File: src/rtl/mem_port_arbiter_pkg.sv
// Shared definitions for the data-memory port arbiter: widths, requester
// encoding and the address legality check.
package mem_port_arbiter_pkg;

    localparam int unsigned ISA_WIDTH      = 32;
    localparam int unsigned DW_DEFAULT     = 32;
    localparam int unsigned MEM_AW_DEFAULT = 14;

    typedef enum logic {
        REQ_CPU = 1'b0,
        REQ_LDR = 1'b1
    } requester_e;

    // An access is illegal when it is not word aligned or falls outside the RAM.
    function automatic logic addr_bad(input logic [ISA_WIDTH-1:0] addr,
                                      input int unsigned          aw);
        return (addr[1:0] != 2'b00) || ((addr >> (aw + 2)) != '0);
    endfunction

endpackage

File: src/rtl/mem_port_arbiter_rr_arb2.sv
// Two-input round-robin arbiter: a lone requester wins, a tie goes to the
// requester that was not granted last.
module mem_port_arbiter_rr_arb2
    import mem_port_arbiter_pkg::*;
(
    input  logic [1:0] req_i,
    input  requester_e last_i,
    output logic [1:0] gnt_o,
    output requester_e winner_o
);

    always_comb begin
        gnt_o    = '0;
        winner_o = last_i;
        case (req_i)
            2'b01: begin
                gnt_o    = 2'b01;
                winner_o = REQ_CPU;
            end
            2'b10: begin
                gnt_o    = 2'b10;
                winner_o = REQ_LDR;
            end
            2'b11: begin
                if (last_i == REQ_LDR) begin
                    gnt_o    = 2'b01;
                    winner_o = REQ_CPU;
                end else begin
                    gnt_o    = 2'b10;
                    winner_o = REQ_LDR;
                end
            end
            default: ;
        endcase
    end

endmodule

File: src/rtl/mem_port_arbiter.sv
// Arbitrates CPU and program loader onto one synchronous data RAM port with a
// two-stage pipeline: registered memory command, then routed read data.
module mem_port_arbiter
    import mem_port_arbiter_pkg::*;
#(
    parameter int unsigned MEM_AW = MEM_AW_DEFAULT,
    parameter int unsigned DW     = DW_DEFAULT
) (
    input  logic                 clock,
    input  logic                 rst,
    input  logic                 ldr_lock,
    input  logic                 cpu_req,
    input  logic                 cpu_we,
    input  logic [ISA_WIDTH-1:0] cpu_addr,
    input  logic [DW-1:0]        cpu_wdata,
    input  logic                 ldr_req,
    input  logic                 ldr_we,
    input  logic [ISA_WIDTH-1:0] ldr_addr,
    input  logic [DW-1:0]        ldr_wdata,
    output logic                 cpu_gnt,
    output logic                 ldr_gnt,
    output logic                 cpu_rvalid,
    output logic                 ldr_rvalid,
    output logic [DW-1:0]        rdata,
    output logic                 cpu_err,
    output logic                 ldr_err,
    output logic                 mem_en,
    output logic                 mem_we,
    output logic [MEM_AW-1:0]    mem_addr,
    output logic [DW-1:0]        mem_wdata,
    input  logic [DW-1:0]        mem_rdata
);

    logic [1:0]           req_vec;
    logic [1:0]           arb_gnt;
    logic [1:0]           gnt;
    logic                 gnt_any;
    requester_e           winner;

    logic                 sel_we;
    logic [ISA_WIDTH-1:0] sel_addr;
    logic [DW-1:0]        sel_wdata;
    logic                 sel_bad;
    logic                 access_ok;

    requester_e           last_q,      last_d;
    logic                 mem_en_q,    mem_en_d;
    logic                 mem_we_q,    mem_we_d;
    logic [MEM_AW-1:0]    mem_addr_q,  mem_addr_d;
    logic [DW-1:0]        mem_wdata_q, mem_wdata_d;
    requester_e           s1_owner_q,  s1_owner_d;
    logic                 s1_rd_q,     s1_rd_d;
    logic                 s1_err_q,    s1_err_d;
    requester_e           s2_owner_q,  s2_owner_d;
    logic                 s2_rd_q,     s2_rd_d;
    logic [DW-1:0]        rdata_q;

    assign req_vec = {ldr_req, cpu_req & ~ldr_lock};

    mem_port_arbiter_rr_arb2 u_rr (
        .req_i    (req_vec),
        .last_i   (last_q),
        .gnt_o    (arb_gnt),
        .winner_o (winner)
    );

    // Grants are combinational, so they must be masked while reset is held.
    assign gnt     = arb_gnt & {2{rst}};
    assign gnt_any = |gnt;
    assign cpu_gnt = gnt[0];
    assign ldr_gnt = gnt[1];

    always_comb begin
        sel_we    = cpu_we;
        sel_addr  = cpu_addr;
        sel_wdata = cpu_wdata;
        if (winner == REQ_LDR) begin
            sel_we    = ldr_we;
            sel_addr  = ldr_addr;
            sel_wdata = ldr_wdata;
        end
    end

    assign sel_bad   = addr_bad(sel_addr, MEM_AW);
    assign access_ok = gnt_any & ~sel_bad;

    always_comb begin
        last_d      = gnt_any ? winner : last_q;
        mem_en_d    = access_ok;
        mem_we_d    = access_ok & sel_we;
        mem_addr_d  = access_ok ? sel_addr[MEM_AW+1:2] : mem_addr_q;
        mem_wdata_d = access_ok ? sel_wdata : mem_wdata_q;
        s1_owner_d  = gnt_any ? winner : s1_owner_q;
        s1_rd_d     = access_ok & ~sel_we;
        s1_err_d    = gnt_any & sel_bad;
        s2_owner_d  = s1_owner_q;
        s2_rd_d     = s1_rd_q;
    end

    always_ff @(posedge clock or negedge rst) begin
        if (!rst) begin
            last_q      <= REQ_LDR;
            mem_en_q    <= 1'b0;
            mem_we_q    <= 1'b0;
            mem_addr_q  <= '0;
            mem_wdata_q <= '0;
            s1_owner_q  <= REQ_CPU;
            s1_rd_q     <= 1'b0;
            s1_err_q    <= 1'b0;
            s2_owner_q  <= REQ_CPU;
            s2_rd_q     <= 1'b0;
            rdata_q     <= '0;
        end else begin
            last_q      <= last_d;
            mem_en_q    <= mem_en_d;
            mem_we_q    <= mem_we_d;
            mem_addr_q  <= mem_addr_d;
            mem_wdata_q <= mem_wdata_d;
            s1_owner_q  <= s1_owner_d;
            s1_rd_q     <= s1_rd_d;
            s1_err_q    <= s1_err_d;
            s2_owner_q  <= s2_owner_d;
            s2_rd_q     <= s2_rd_d;
            rdata_q     <= rdata;
        end
    end

    assign mem_en    = mem_en_q;
    assign mem_we    = mem_we_q;
    assign mem_addr  = mem_addr_q;
    assign mem_wdata = mem_wdata_q;

    assign cpu_err    = s1_err_q & (s1_owner_q == REQ_CPU);
    assign ldr_err    = s1_err_q & (s1_owner_q == REQ_LDR);
    assign cpu_rvalid = s2_rd_q & (s2_owner_q == REQ_CPU);
    assign ldr_rvalid = s2_rd_q & (s2_owner_q == REQ_LDR);

    // RAM output passes straight through in the rvalid cycle and is held after.
    assign rdata = s2_rd_q ? mem_rdata : rdata_q;

endmodule
File: config.mk
export PLATFORM = ihp-sg13g2
export DESIGN_NAME = mem_port_arbiter
export DESIGN_NICKNAME = d
export VERILOG_FILES = /design/src/rtl/mem_port_arbiter_pkg.sv /design/src/rtl/mem_port_arbiter_rr_arb2.sv /design/src/rtl/mem_port_arbiter.sv
export SDC_FILE = /design/constraint.sdc
export NUM_CORES = 1
export LEC_CHECK = 0
export BUFFER_PORTS_ARGS = -buffer_cell sg13g2_buf_4
export CAP_MARGIN = 10
export CORE_MARGIN = 20
export CORE_UTILIZATION = 35
export DETAILED_ROUTE_END_ITERATION = 16
export HOLD_SLACK_MARGIN = 0.05
export PLACE_DENSITY = 0.69
export SYNTH_ARGS = -nofsm -noshare
export SYNTH_HDL_FRONTEND = slang
export SYNTH_SLANG_ARGS = --single-unit
export TNS_END_PERCENT = 20
File: constraint.sdc
create_clock -name clock -period 1.8 [get_ports clock]
set_input_delay 0.18 -clock clock [delete_from_list [all_inputs] [get_ports clock]]
set_output_delay 0.18 -clock clock [all_outputs]
set_load 0.05 [all_outputs]
Yosys cells after proc, flatten, opt, wreduce, memory -nomap -nowiden
Cells that the tools add are included.
- memories kept: 0
- memory bits (read-only): 0
- bits in writable memories: 0
- register bits: 86
- bits in latches: 0
- logic and storage cells: 41
- bitwise operators: 15
- equality and inequality tests: 3
- shift operators: 0
- reductions and logical operators: 4
- div/mod/pow operators: 0
- add/subtract/negate cells: 0
- multiply operators: 0
- multiplexer cells: 8
- magnitude comparators: 0
- operators with widths (cell ; number):
    32-bit two-way mux ; 3
    32-bit nonzero test ; 1
    1-bit AND ; 9
    2-bit one-hot mux with 3 select lines ; 1
    1-bit NOT ; 5
    2-bit equality test (second input constant) ; 2
    1-bit one-hot mux with 3 select lines ; 1
    2-bit AND ; 1
    2-bit by 1-bit equality test with 1-bit output (second input constant) ; 1
    1-bit two-way mux ; 2
    2-bit two-way mux ; 1
    2-bit nonzero test ; 1
    2-bit OR reduction ; 1
    1-bit logical OR ; 1

Logic depth before layout (Yosys ltp)
Gate-level depths: netlist of run 1.
- word-level depth: 10
- mapped depth: 8
- gate-level depth less buffers: 5

Cells and area by module
A second synthesis of run 1 with hierarchy kept.
- cells, all modules: 279
- area, all modules: 7313.8 um^2
- by module, submodules not included (module ; area each (um^2) ; cells each ; times used):
    mem_port_arbiter ; 7266.6 ; 273 ; 1
    mem_port_arbiter_rr_arb2 ; 47.2 ; 6 ; 1

Worst setup path before layout of run 1
No wires, ideal clock.
- kind: input to register
- start: in ldr_addr[1]
- end: reg mem_addr_q[10], in the netlist mem_addr[10]
- path buffers: 3
- path slack: 0.650 ns
- stages: 8
- arrival time: 1.029 ns
- cell sequence: nor4_1 -> and3_1 -> and4_1 -> o21ai_1 -> buf_4 -> buf_8 -> buf_8 -> mux2_1
- longest elaborated chain between the ends: 5
- ends and longest elaborated chain (element ; RTL line ; text):
    start: declaration ; mem_port_arbiter.sv:18 ; input logic [ISA_WIDTH-1:0] ldr_addr,
    32-bit two-way mux ; mem_port_arbiter.sv:77 ; if (winner == REQ_LDR) begin
    2-bit nonzero test ; mem_port_arbiter_pkg.sv:17 ; return (addr[1:0] != 2'b00) || ((addr >> (aw + 2)) != '0);
    1-bit logical OR ; mem_port_arbiter_pkg.sv:17 ;
    1-bit NOT ; mem_port_arbiter.sv:85 ; assign access_ok = gnt_any & ~sel_bad;
    1-bit AND ; mem_port_arbiter.sv:85 ;
    end signal: assignment ; mem_port_arbiter.sv:117 ; mem_addr_q <= mem_addr_d;
    end: declaration ; mem_port_arbiter.sv:49 ; logic [MEM_AW-1:0] mem_addr_q, mem_addr_d;
No other way between the ends.
A chain may end at the register's enable or synchronous reset.

Worst setup path after layout of run 1
- start: reg last_q
- end: reg mem_addr_q[3], in the netlist mem_addr[3]
- longest elaborated chain between the ends: 7
- elaborated cells on any way between the ends: 12
- those cells by class: mux (5); bitwise (3); reduce/logical (4)
- ends and longest elaborated chain (element ; RTL line ; text):
    start: declaration ; mem_port_arbiter.sv:46 ; requester_e last_q, last_d;
    start signal: assignment ; mem_port_arbiter.sv:114 ; last_q <= last_d;
    1-bit two-way mux ; mem_port_arbiter_rr_arb2.sv:25 ; if (last_i == REQ_LDR) begin
    1-bit one-hot mux with 3 select lines ; mem_port_arbiter_rr_arb2.sv:15 ; case (req_i)
    32-bit two-way mux ; mem_port_arbiter.sv:77 ;
    32-bit nonzero test or 2-bit nonzero test (tied branches) ; mem_port_arbiter_pkg.sv:17 ;
    1-bit logical OR ; mem_port_arbiter_pkg.sv:17 ;
    1-bit NOT ; mem_port_arbiter.sv:85 ;
    1-bit AND ; mem_port_arbiter.sv:85 ;
Several ways; a longest one is shown, not always the timed one.

==> metrics, run 1 <==
CP max FO=8; CP Class=flip-flop to flip-flop; FF-to-FF Start=last_q; DR vias/cell=5.216; RSZ-0062 raised after global routing=no; Die Y=181.8 um; worst hold margin=0.1037 ns; overall die area=0.03305 mm2; GRT overflow=0; Reg-to-Reg End=mem_addr[3]; Setup Skew=0.003475 ns; post-route ant nets=0; initial antenna violation count=0; Lkg Pwr=606.4 nW; vias in the first global route=3,429; Routed WL per cell=33.97 um; Post-CTS Hold Fix Bufs=0; # Post-CTS Setup Buffers=0; #FFs+latches synth=86; share of layout cells above drive strength 1=50.00%; Pre-Repair DR Iteration Count=4; max-fanout violation count=1; cell row count=36; io pins=253; CP arrival=1.75 ns; R2R cell count=7; CTS Buf Count=17; first-pass GRT wire length=27,880 um; worst slew pin tran=0.2817 ns; non-filler cells, final=560; part of the cycle the worst path needs=87.60%; Remaining DRCs=0; fillers=932; final hold viol count=0; CTS resizes=0; # clock sinks=86; Peak VDD IR=0.003193 V; Worst setup SP type=flip-flop; Hold Crit Endpoint=rdata_q[24]; Max-Cap Viols=0; post-DP HPWL=16,670 um; final setup vio count=0; TNS Setup=0 ns; Distinct cells, synth=22; largest net degree at the start of global routing=17; gpl congestion=0.6290; outcome=finished, violations left; Slew Limit Fails=0; synth-to-layout area growth=64.41%; PD cells=430.5 mW/mm2; Synth Net Count=431; sequential area share after synthesis=59.88%; Post-Syn Area=0.007036 mm2; Clock Tree Buf Depth=2; crit path time final=1.577 ns; WP data required=1.97 ns; Die X-Extent=181.8 um; Total Wirelength=19,020 um; Slew Limit Headroom=88.76%; synthesized area per cell=26.65 um2; Post-Place Cells=533; Tot Pwr=4.980 mW; Nets=719; clk slew on worst S/H paths=0.03 ns; hold path depth=2; R2R Setup Slk=0.22 ns; multi-input logic area=0.002627 mm2; CORE AREA=0.01927 mm2; Synth Instances=264; Worst setup EP type=flip-flop; Ant. Diodes=0; Root Buffer Master=buf_8; Achievable Freq=634.2 MHz; Max H-tree Level=4; num tapcells=0; min-delay src=mem_rdata[24]; Initial DRC Count=93; Port Buffer Count=252; Clk Latency, worst-skew pair=0.29 ns; vias=2,921; failing checks=max-fanout violations; Total GRT Usage=7.764%; Reg area=0.004213 mm2; min-delay worst type=input pin to flip-flop; initial core utilization=36.52%; yosys warns=1; CTS tree=done
-- worst max-delay path, stage by stage, from the launching register on --
cell and delay [ns]:
dfrbpq_1 0.22, inv_1 0.07, a21oi_2 0.16, buf_1 0.24, buf_2 0.20, buf_1 0.23, mux2_1 0.22, mux2_1 0.11
-- sequential cells by signal, indices dropped and copies added, names as in the netlist --
signal	flops
s1_owner_q	1
last_q	1
s2_rd_q	1
mem_we	1
s2_owner_q	1
mem_wdata	32
s1_err_q	1
rdata_q	32
s1_rd_q	1
mem_en	1
mem_addr	14
-- final cells by class --
| cell class | count | share of cell area, % |
|---|---|---|
| clock buffers | 17 | 6.477 |
| multi-input cells | 160 | 22.71 |
| flip-flops and latches | 86 | 36.42 |
| repair buffers | 284 | 33.78 |
| inverters | 3 | 0.1412 |
| clock inverters | 10 | 0.4705 |
-- through the flow --
step,utilization (%),worst slack (ns),area [um2]
2_1_floorplan,-,0.6504,7036
3_3_place_gp,55.87,0.2234,10760
3_5_place_dp,55.87,0.1504,10760
4_1_cts,60.04,0.2148,11570
5_1_grt,60.04,0.1049,11570
6_report,60.04,0.2231,11570
-- logic make-up after synthesis --
family | share of synthesized area [%]
AO/OA/AOI/OAI | 0.8510
buffers and inverters | 2.785
flip-flops | 59.88
multiplexers | 32.23
AND/OR/NAND/NOR | 4.255
-- Yosys cell counts (all sizes together) --
| library cell | number | area [um2] |
|---|---|---|
| buf | 15 | 179.6 |
| nand2 | 4 | 29.03 |
| nand2b | 2 | 18.14 |
| nor3 | 2 | 18.14 |
| and2 | 2 | 18.14 |
| o21ai | 3 | 27.22 |
| dfrbpq | 86 | 4213 |
| and3 | 1 | 12.70 |
| mux2 | 125 | 2268 |
| nor2b | 5 | 48.99 |
| a21oi | 3 | 32.66 |
| nor4 | 8 | 108.9 |
| inv | 3 | 16.33 |
| and4 | 1 | 14.52 |
| nor2 | 3 | 21.77 |
| nand3 | 1 | 9.072 |
-- where the power goes --
| group | total, mW | internal [mW] | switching, mW |
|---|---|---|---|
| Sequential | 2.60 | 2.60 | 0.00616 |
| Combinational | 0.428 | 0.289 | 0.139 |
| Clock | 1.95 | 1.34 | 0.604 |
-- how the worst max path moves through the flow --
stage | start | to | slack, ns | depth (start not counted)
floorplan | ldr_addr[1] | mem_addr[10] | 0.65 | 8
global placement | cpu_req | mem_wdata[27] | 0.22 | 8
detailed placement | cpu_req | mem_addr[3] | 0.15 | 8
CTS | last_q | mem_addr[3] | 0.21 | 7
global route | last_q | mem_addr[2] | 0.10 | 7
finish | last_q | mem_addr[3] | 0.22 | 7
-- layer usage --
layer   wire, um  share of wire, %  up-vias  GRT usage (%)
Metal1         -                 -     1606              -
Metal2     10030                53     1310          18.45
Metal3      8975                47        5          13.17
Metal4        14             0.074        0              0
Metal5         0                 0        -              0
-- placed cells by master (no fill, tap or decap), drive strengths merged --
master and count:
a21oi 3, and2 2, and3 1, and4 1, buf 301, dfrbpq 86
inv 13, mux2 125, nand2 4, nand2b 2, nand3 1, nor2 3
nor2b 5, nor3 2, nor4 8, o21ai 3
Power figures use the tool's default switching activity.
==> run 2, diff against run 1 <==
--- a/config.mk
+++ b/config.mk
@@ -7,7 +7,7 @@
 export LEC_CHECK = 0
 export BUFFER_PORTS_ARGS = -buffer_cell sg13g2_buf_4
 export CAP_MARGIN = 10
-export CORE_MARGIN = 20
+export CORE_MARGIN = 24
 export CORE_UTILIZATION = 35
 export DETAILED_ROUTE_END_ITERATION = 16
 export HOLD_SLACK_MARGIN = 0.05
==> run 2 against run 1 <==
Compared with the run above:
- the flow still finishes with violations (max-fanout violations)
- hold slack got worse by 0.011 ns
- combinational power about the same
- non-clock buffer count increased by 1
- flip-flop and latch count unchanged
- critical endpoint is now mem_addr[0]
- wire length increased by 6.5%
- register-to-register slack improved by 0.05 ns
- maximum frequency increased by 3.1%
- first-iteration DRC count increased by 13%
- critical path depth unchanged
- final area increased by 0.20%
- global-route usage decreased by 0.21 points
- final cell count increased by 0.18%
==> metrics, run 2 (synthesis results as in run 1) <==
Worst setup EP type=flip-flop; commonest non-fill, non-tap cell in the layout=buf_4; max incr delay on CP=0.24 ns; overall die area=0.03602 mm2; internal power=4.233 mW; CP Class=flip-flop to flip-flop; CP max FO=8; first-pass GRT wire length=28,740 um; CORE AREA=0.01927 mm2; post-route ant nets=0; WP data required=1.98 ns; crit-path cells=nor2b_1 > a21oi_2 > buf_1 > buf_4 > buf_1 > mux2_1 > mux2_1; Lkg Pwr=605.9 nW; Total GRT Usage=7.554%; largest net degree at the start of global routing=17; Achievable Freq=653.7 MHz; Remaining DRCs=0; worst slew pin tran=0.2597 ns; initial core utilization=36.52%; Ant. Diodes=0; CTS Buf Count=17; DR vias/cell=5.292; share of layout cells above drive strength 1=50.09%; RSZ-0062 raised after global routing=no; CTS tree=done; total net switching power=0.7415 mW; initial antenna violation count=0; min-delay worst type=input pin to flip-flop; Crit-path slowest cell=buf_1; Clock Tree Buf Depth=2; Die X-Extent=189.8 um; worst hold margin=0.09283 ns; Metal2 Wirelength=10,370 um; commonest cells after routing, fill and taps aside=buf_4, mux2_1, dfrbpq_1; gpl congestion=0.6369; Pre-Repair DR Iteration Count=4; WL Metal4=71 um; # clock sinks=86; Flop pwr share=52.3%; Switching Share=14.90%; Port Buffer Count=252; Tot Pwr=4.975 mW; Place WS=0.2021 ns; # Post-CTS Setup Buffers=0; Post-CTS Hold Fix Bufs=0; PD cells=429.2 mW/mm2; Setup Skew=0.003682 ns; Root Buffer Master=buf_8; Slew Limit Fails=0; synth-to-layout area growth=64.75%; non-filler cells, final=561; crit path time final=1.530 ns; Peak VDD IR=0.01301 V; GRT overflow=0; Final Util=60.16%; Routed WL per cell=36.10 um; final setup vio count=0; failing checks=max-fanout violations; Nets=720; Clk Latency, worst-skew pair=0.30 ns; Comb pwr share=8.6%; Post-Place Cells=534; Placed Area=0.01079 mm2; Die Y=189.8 um; CP arrival=1.71 ns; delay-heaviest family, CP=buffers and inverters; cell row count=36; clk slew on worst S/H paths=0.03 ns; post-DP HPWL=17,750 um; post-route setup slack=0.2703 ns; vias=2,969; fin area=0.01159 mm2; DR WL Metal3=9806 um; Clock power frac=39.1%; part of the cycle the worst path needs=84.98%; Max-Cap Viols=0; num tapcells=0; Initial DRC Count=105; CTS resizes=0; outcome=finished, violations left; Total Wirelength=20,250 um; max-fanout violation count=1; Worst setup SP type=flip-flop; vias in the first global route=3,500; fillers=926; Max H-tree Level=4; io pins=253; final hold viol count=0; WP buf/inv=3; Slew Limit Headroom=89.64%; TNS Setup=0 ns
## run 2: worst register-to-register path: stages, from the launching register on
cell and delay (ns):
dfrbpq_1 0.20, nor2b_1 0.09, a21oi_2 0.14, buf_1 0.24, buf_4 0.19, buf_1 0.22, mux2_1 0.21, mux2_1 0.12
## run 2: worst paths after layout
| check | from | end | slack (ns) | cells past startpoint |
|---|---|---|---|---|
| worst min register to register | s1_rd_q | s2_rd_q | 0.19 | 0 |
| worst max register to register | last_q | mem_addr[0] | 0.27 | 7 |
| min in group asynchronous | rst | mem_addr[7] | 0.10 | 1 |
| worst min-delay path | mem_rdata[30] | rdata_q[30] | 0.09 | 2 |
| worst max-delay path | last_q | mem_addr[0] | 0.27 | 7 |
| max in group asynchronous | rst | rdata_q[26] | 0.74 | 5 |
## run 2: power by group through the flow
| stage | logic [mW] | clock network (mW) | registers (mW) |
|---|---|---|---|
| after floorplan | 0.169 | 0 | 2.63 |
| after global placement | 0.422 | 0 | 2.63 |
| after detailed placement | 0.432 | 0 | 2.63 |
| after CTS | 0.433 | 1.97 | 2.60 |
| final | 0.429 | 1.94 | 2.60 |
| after global routing | 0.459 | 2.05 | 2.60 |
## run 2: area by class of cell
cell class,count,area [um2],area share [%]
sequential,86,4213,36.34
timing repair buffer,285,3932,33.92
multi-input combinational,160,2627,22.66
clock buffer,17,749.3,6.464
clock inverter,10,54.43,0.4696
inverter,3,16.33,0.1409
## run 2: metal layers
| metal | GRT usage (%) | part of all wire, % |
|---|---|---|
| Metal2 | 17.55 | 51 |
| Metal3 | 13.10 | 48 |
| Metal4 | 0 | 0.35 |
| Metal5 | 0 | 0.025 |
==> run 3, diff against run 2 <==
--- a/config.mk
+++ b/config.mk
@@ -5,6 +5,7 @@
 export SDC_FILE = /design/constraint.sdc
 export NUM_CORES = 1
 export LEC_CHECK = 0
+export ABC_AREA = 1
 export BUFFER_PORTS_ARGS = -buffer_cell sg13g2_buf_4
 export CAP_MARGIN = 10
 export CORE_MARGIN = 24
==> constraint.sdc (replaced) <==
create_clock -name clock -period 1.3 [get_ports clock]
set_input_delay 0.13 -clock clock [delete_from_list [all_inputs] [get_ports clock]]
set_output_delay 0.13 -clock clock [all_outputs]
set_load 0.05 [all_outputs]
==> run 3 against run 2 <==
Compared with the run above:
- global-route usage rose by 0.55 points
- sequential share of layout area fell by 3.8 points
- hold slack got worse by 0.025 ns
- count of clock-buffer cells in the layout did not move
- the flow still finishes with violations (max-fanout violations)
- non-clock buffer count rose by 62
- wire length rose by 19%
==> metrics, run 3 <==
post-route ant nets=0; gpl congestion=0.6235; delay-heaviest family, CP=buffers and inverters; CP arrival=1.09 ns; fin area=0.01295 mm2; Synth Instances=488; vias in the first global route=4,554; most numerous cell in the Yosys netlist=nand2_1; Synth area leader=dfrbpq_1; Pre-Repair DR Iteration Count=4; commonest non-fill, non-tap cell in the layout=buf_4; FF-to-FF Start=last_q; non-filler cells, final=832; Remaining DRCs=0; CP Class=flip-flop to output port; Port Buffer Count=252; # clock sinks=86; Slew Limit Fails=0; sequential area share after synthesis=54.20%; simple-gate portion of the synthesized area=24.00%; crit path launch=s2_rd_q; CTS tree=done; Die Y=197.0 um; RSZ-0062 raised after global routing=yes; final setup vio count=0; crit-path cells=buf_8 > buf_2 > mux2_1 > buf_4; #FFs+latches synth=86; Placed Area=0.01166 mm2; Total Wirelength=24,010 um; vias=4,252; initial antenna violation count=0; Clk Latency, worst-skew pair=0.29 ns; Die X-Extent=197.0 um; num tapcells=0; WL Metal4=172 um; Max H-tree Level=4; Max-Cap Viols=0; failing checks=max-fanout violations; clk slew on worst S/H paths=0.03 ns; GRT overflow=0; Clock Tree Buf Depth=2; Achievable Freq=817.4 MHz; top post-synthesis cells by count=nand2_1, dfrbpq_1, inv_1; WP buf/inv=3; first-pass GRT wire length=34,490 um; DR WL Metal3=12,440 um; synth-to-layout area growth=66.64%; max-fanout violation count=1; Routed WL per cell=28.86 um; Post-Place Cells=776; min-delay worst type=input pin to flip-flop; cell row count=38; outcome=finished, violations left; share of layout cells above drive strength 1=36.42%; Post-Syn Area=0.007773 mm2; WP data required=1.17 ns; Root Buffer Master=buf_8; Worst setup EP type=output port; Worst setup SP type=flip-flop; largest net degree at the start of global routing=17; mux cell area share after synthesis=7.470%; synthesized area per cell=15.93 um2; CORE AREA=0.02137 mm2; crit path time final=1.223 ns; Slew Limit Headroom=90.77%; Peak VDD IR=0.03701 V; Lkg Pwr=654.7 nW; post-DP HPWL=20,090 um; min-delay src=mem_rdata[9]; DR vias/cell=5.111; CTS Buf Count=17; # Post-CTS Setup Buffers=0; Initial DRC Count=169; max incr delay on CP=0.22 ns; Ant. Diodes=0; initial core utilization=36.37%; part of the cycle the worst path needs=94.11%; final hold viol count=0; Tot Pwr=7.048 mW; commonest cells after routing, fill and taps aside=buf_4, nand2_1, dfrbpq_1; top cell type's share of synthesized area=54.20%; overall die area=0.03882 mm2; Synth Net Count=655; io pins=253; Setup Skew=0.006201 ns; Metal2 Wirelength=11,400 um; Total GRT Usage=8.106%; Crit-path slowest cell=dfrbpq_1; post-synthesis compound-gate area fraction=5.882%; synth top area cells=dfrbpq_1, nand2_1, mux2_1, nand3_1, o21ai_1; CP max FO=7; yosys warns=1; worst slew pin tran=0.2314 ns; Synth Flop Type=dfrbpq_1; PD cells=544.1 mW/mm2; Distinct cells, synth=19; Nets=991; xor-xnor portion of the synthesized cell area=0%; largest family of logic cells by synthesized area=simple AND/OR/NAND/NOR gates
-- run 3: area by class of cell --
type                            count  area (um2)
Fill cell                        1092        8421
Clock buffer                       17       749.3
Sequential cell                    86        4213
Timing Repair Buffer              347        4730
Clock inverter                     10       54.43
Inverter                           55       303.0
Multi-Input combinational cell    317        2903
-- run 3: per-stage QoR --
step	setup TNS (ns)	setup WS, ns	utilization (%)	hold WS (ns)
final	0	0.07655	60.60	0.06764
after global routing	-0.001027	-0.001027	60.60	0.05137
after CTS	0	0.0001119	60.39	0.05363
after detailed placement	0	0.05599	54.57	0.1930
after global placement	0	0.08961	54.57	0.1938
after floorplan	0	0.2562	-	0.1836
-- run 3: logic make-up (layout without fill, tap and decap cells) --
kind of cell | after synthesis | after routing
and+or+nand+nor | 235 | 235
buffers and inverters | 85 | 429
DFF | 86 | 86
muxes | 32 | 32
AOI/OAI and AO/OA | 50 | 50
-- run 3: power by group --
group / switching (mW) / internal (mW)
registers: 0.00800 / 3.59
clock network: 0.854 / 1.86
logic: 0.311 / 0.416
total: 1.17 / 5.87
-- run 3: layer usage --
layer / share of wire [%] / up-vias / global-route usage [%]
Metal1: - / 2302 / -
Metal4: 0.72 / 0 / 0
Metal5: 0 / - / 0
Metal2: 47 / 1911 / 17.65
Metal3: 52 / 39 / 14.98
-- run 3: final timing paths --
path | to | slack, ns | depth (start not counted)
hold / removal | rdata_q[9] | 0.07 | 2
min in group asynchronous | last_q | 0.44 | 2
setup reg to reg | mem_wdata[15] | 0.14 | 10
setup / recovery | rdata[12] | 0.08 | 4
hold reg to reg | s2_rd_q | 0.20 | 0
max in group asynchronous | mem_wdata[22] | 0.17 | 5
-- run 3: repair_timing --
item | CTS | global route
hold buffers | 27 | 2
resized for setup | 0 | 7
setup endpoints to repair | 0 | 26
endpoints found under the hold margin | 27 | 2
-- run 3: worst reg2reg max path, stage by stage, from the launching register on --
cell      delay (ns)
dfrbpq_1        0.19
inv_2           0.05
nand2_1         0.05
nand2_1         0.04
buf_1           0.15
buf_8           0.12
buf_1           0.15
nand2_1         0.08
o21ai_1         0.05
nand3_1         0.11
nand2_1         0.05
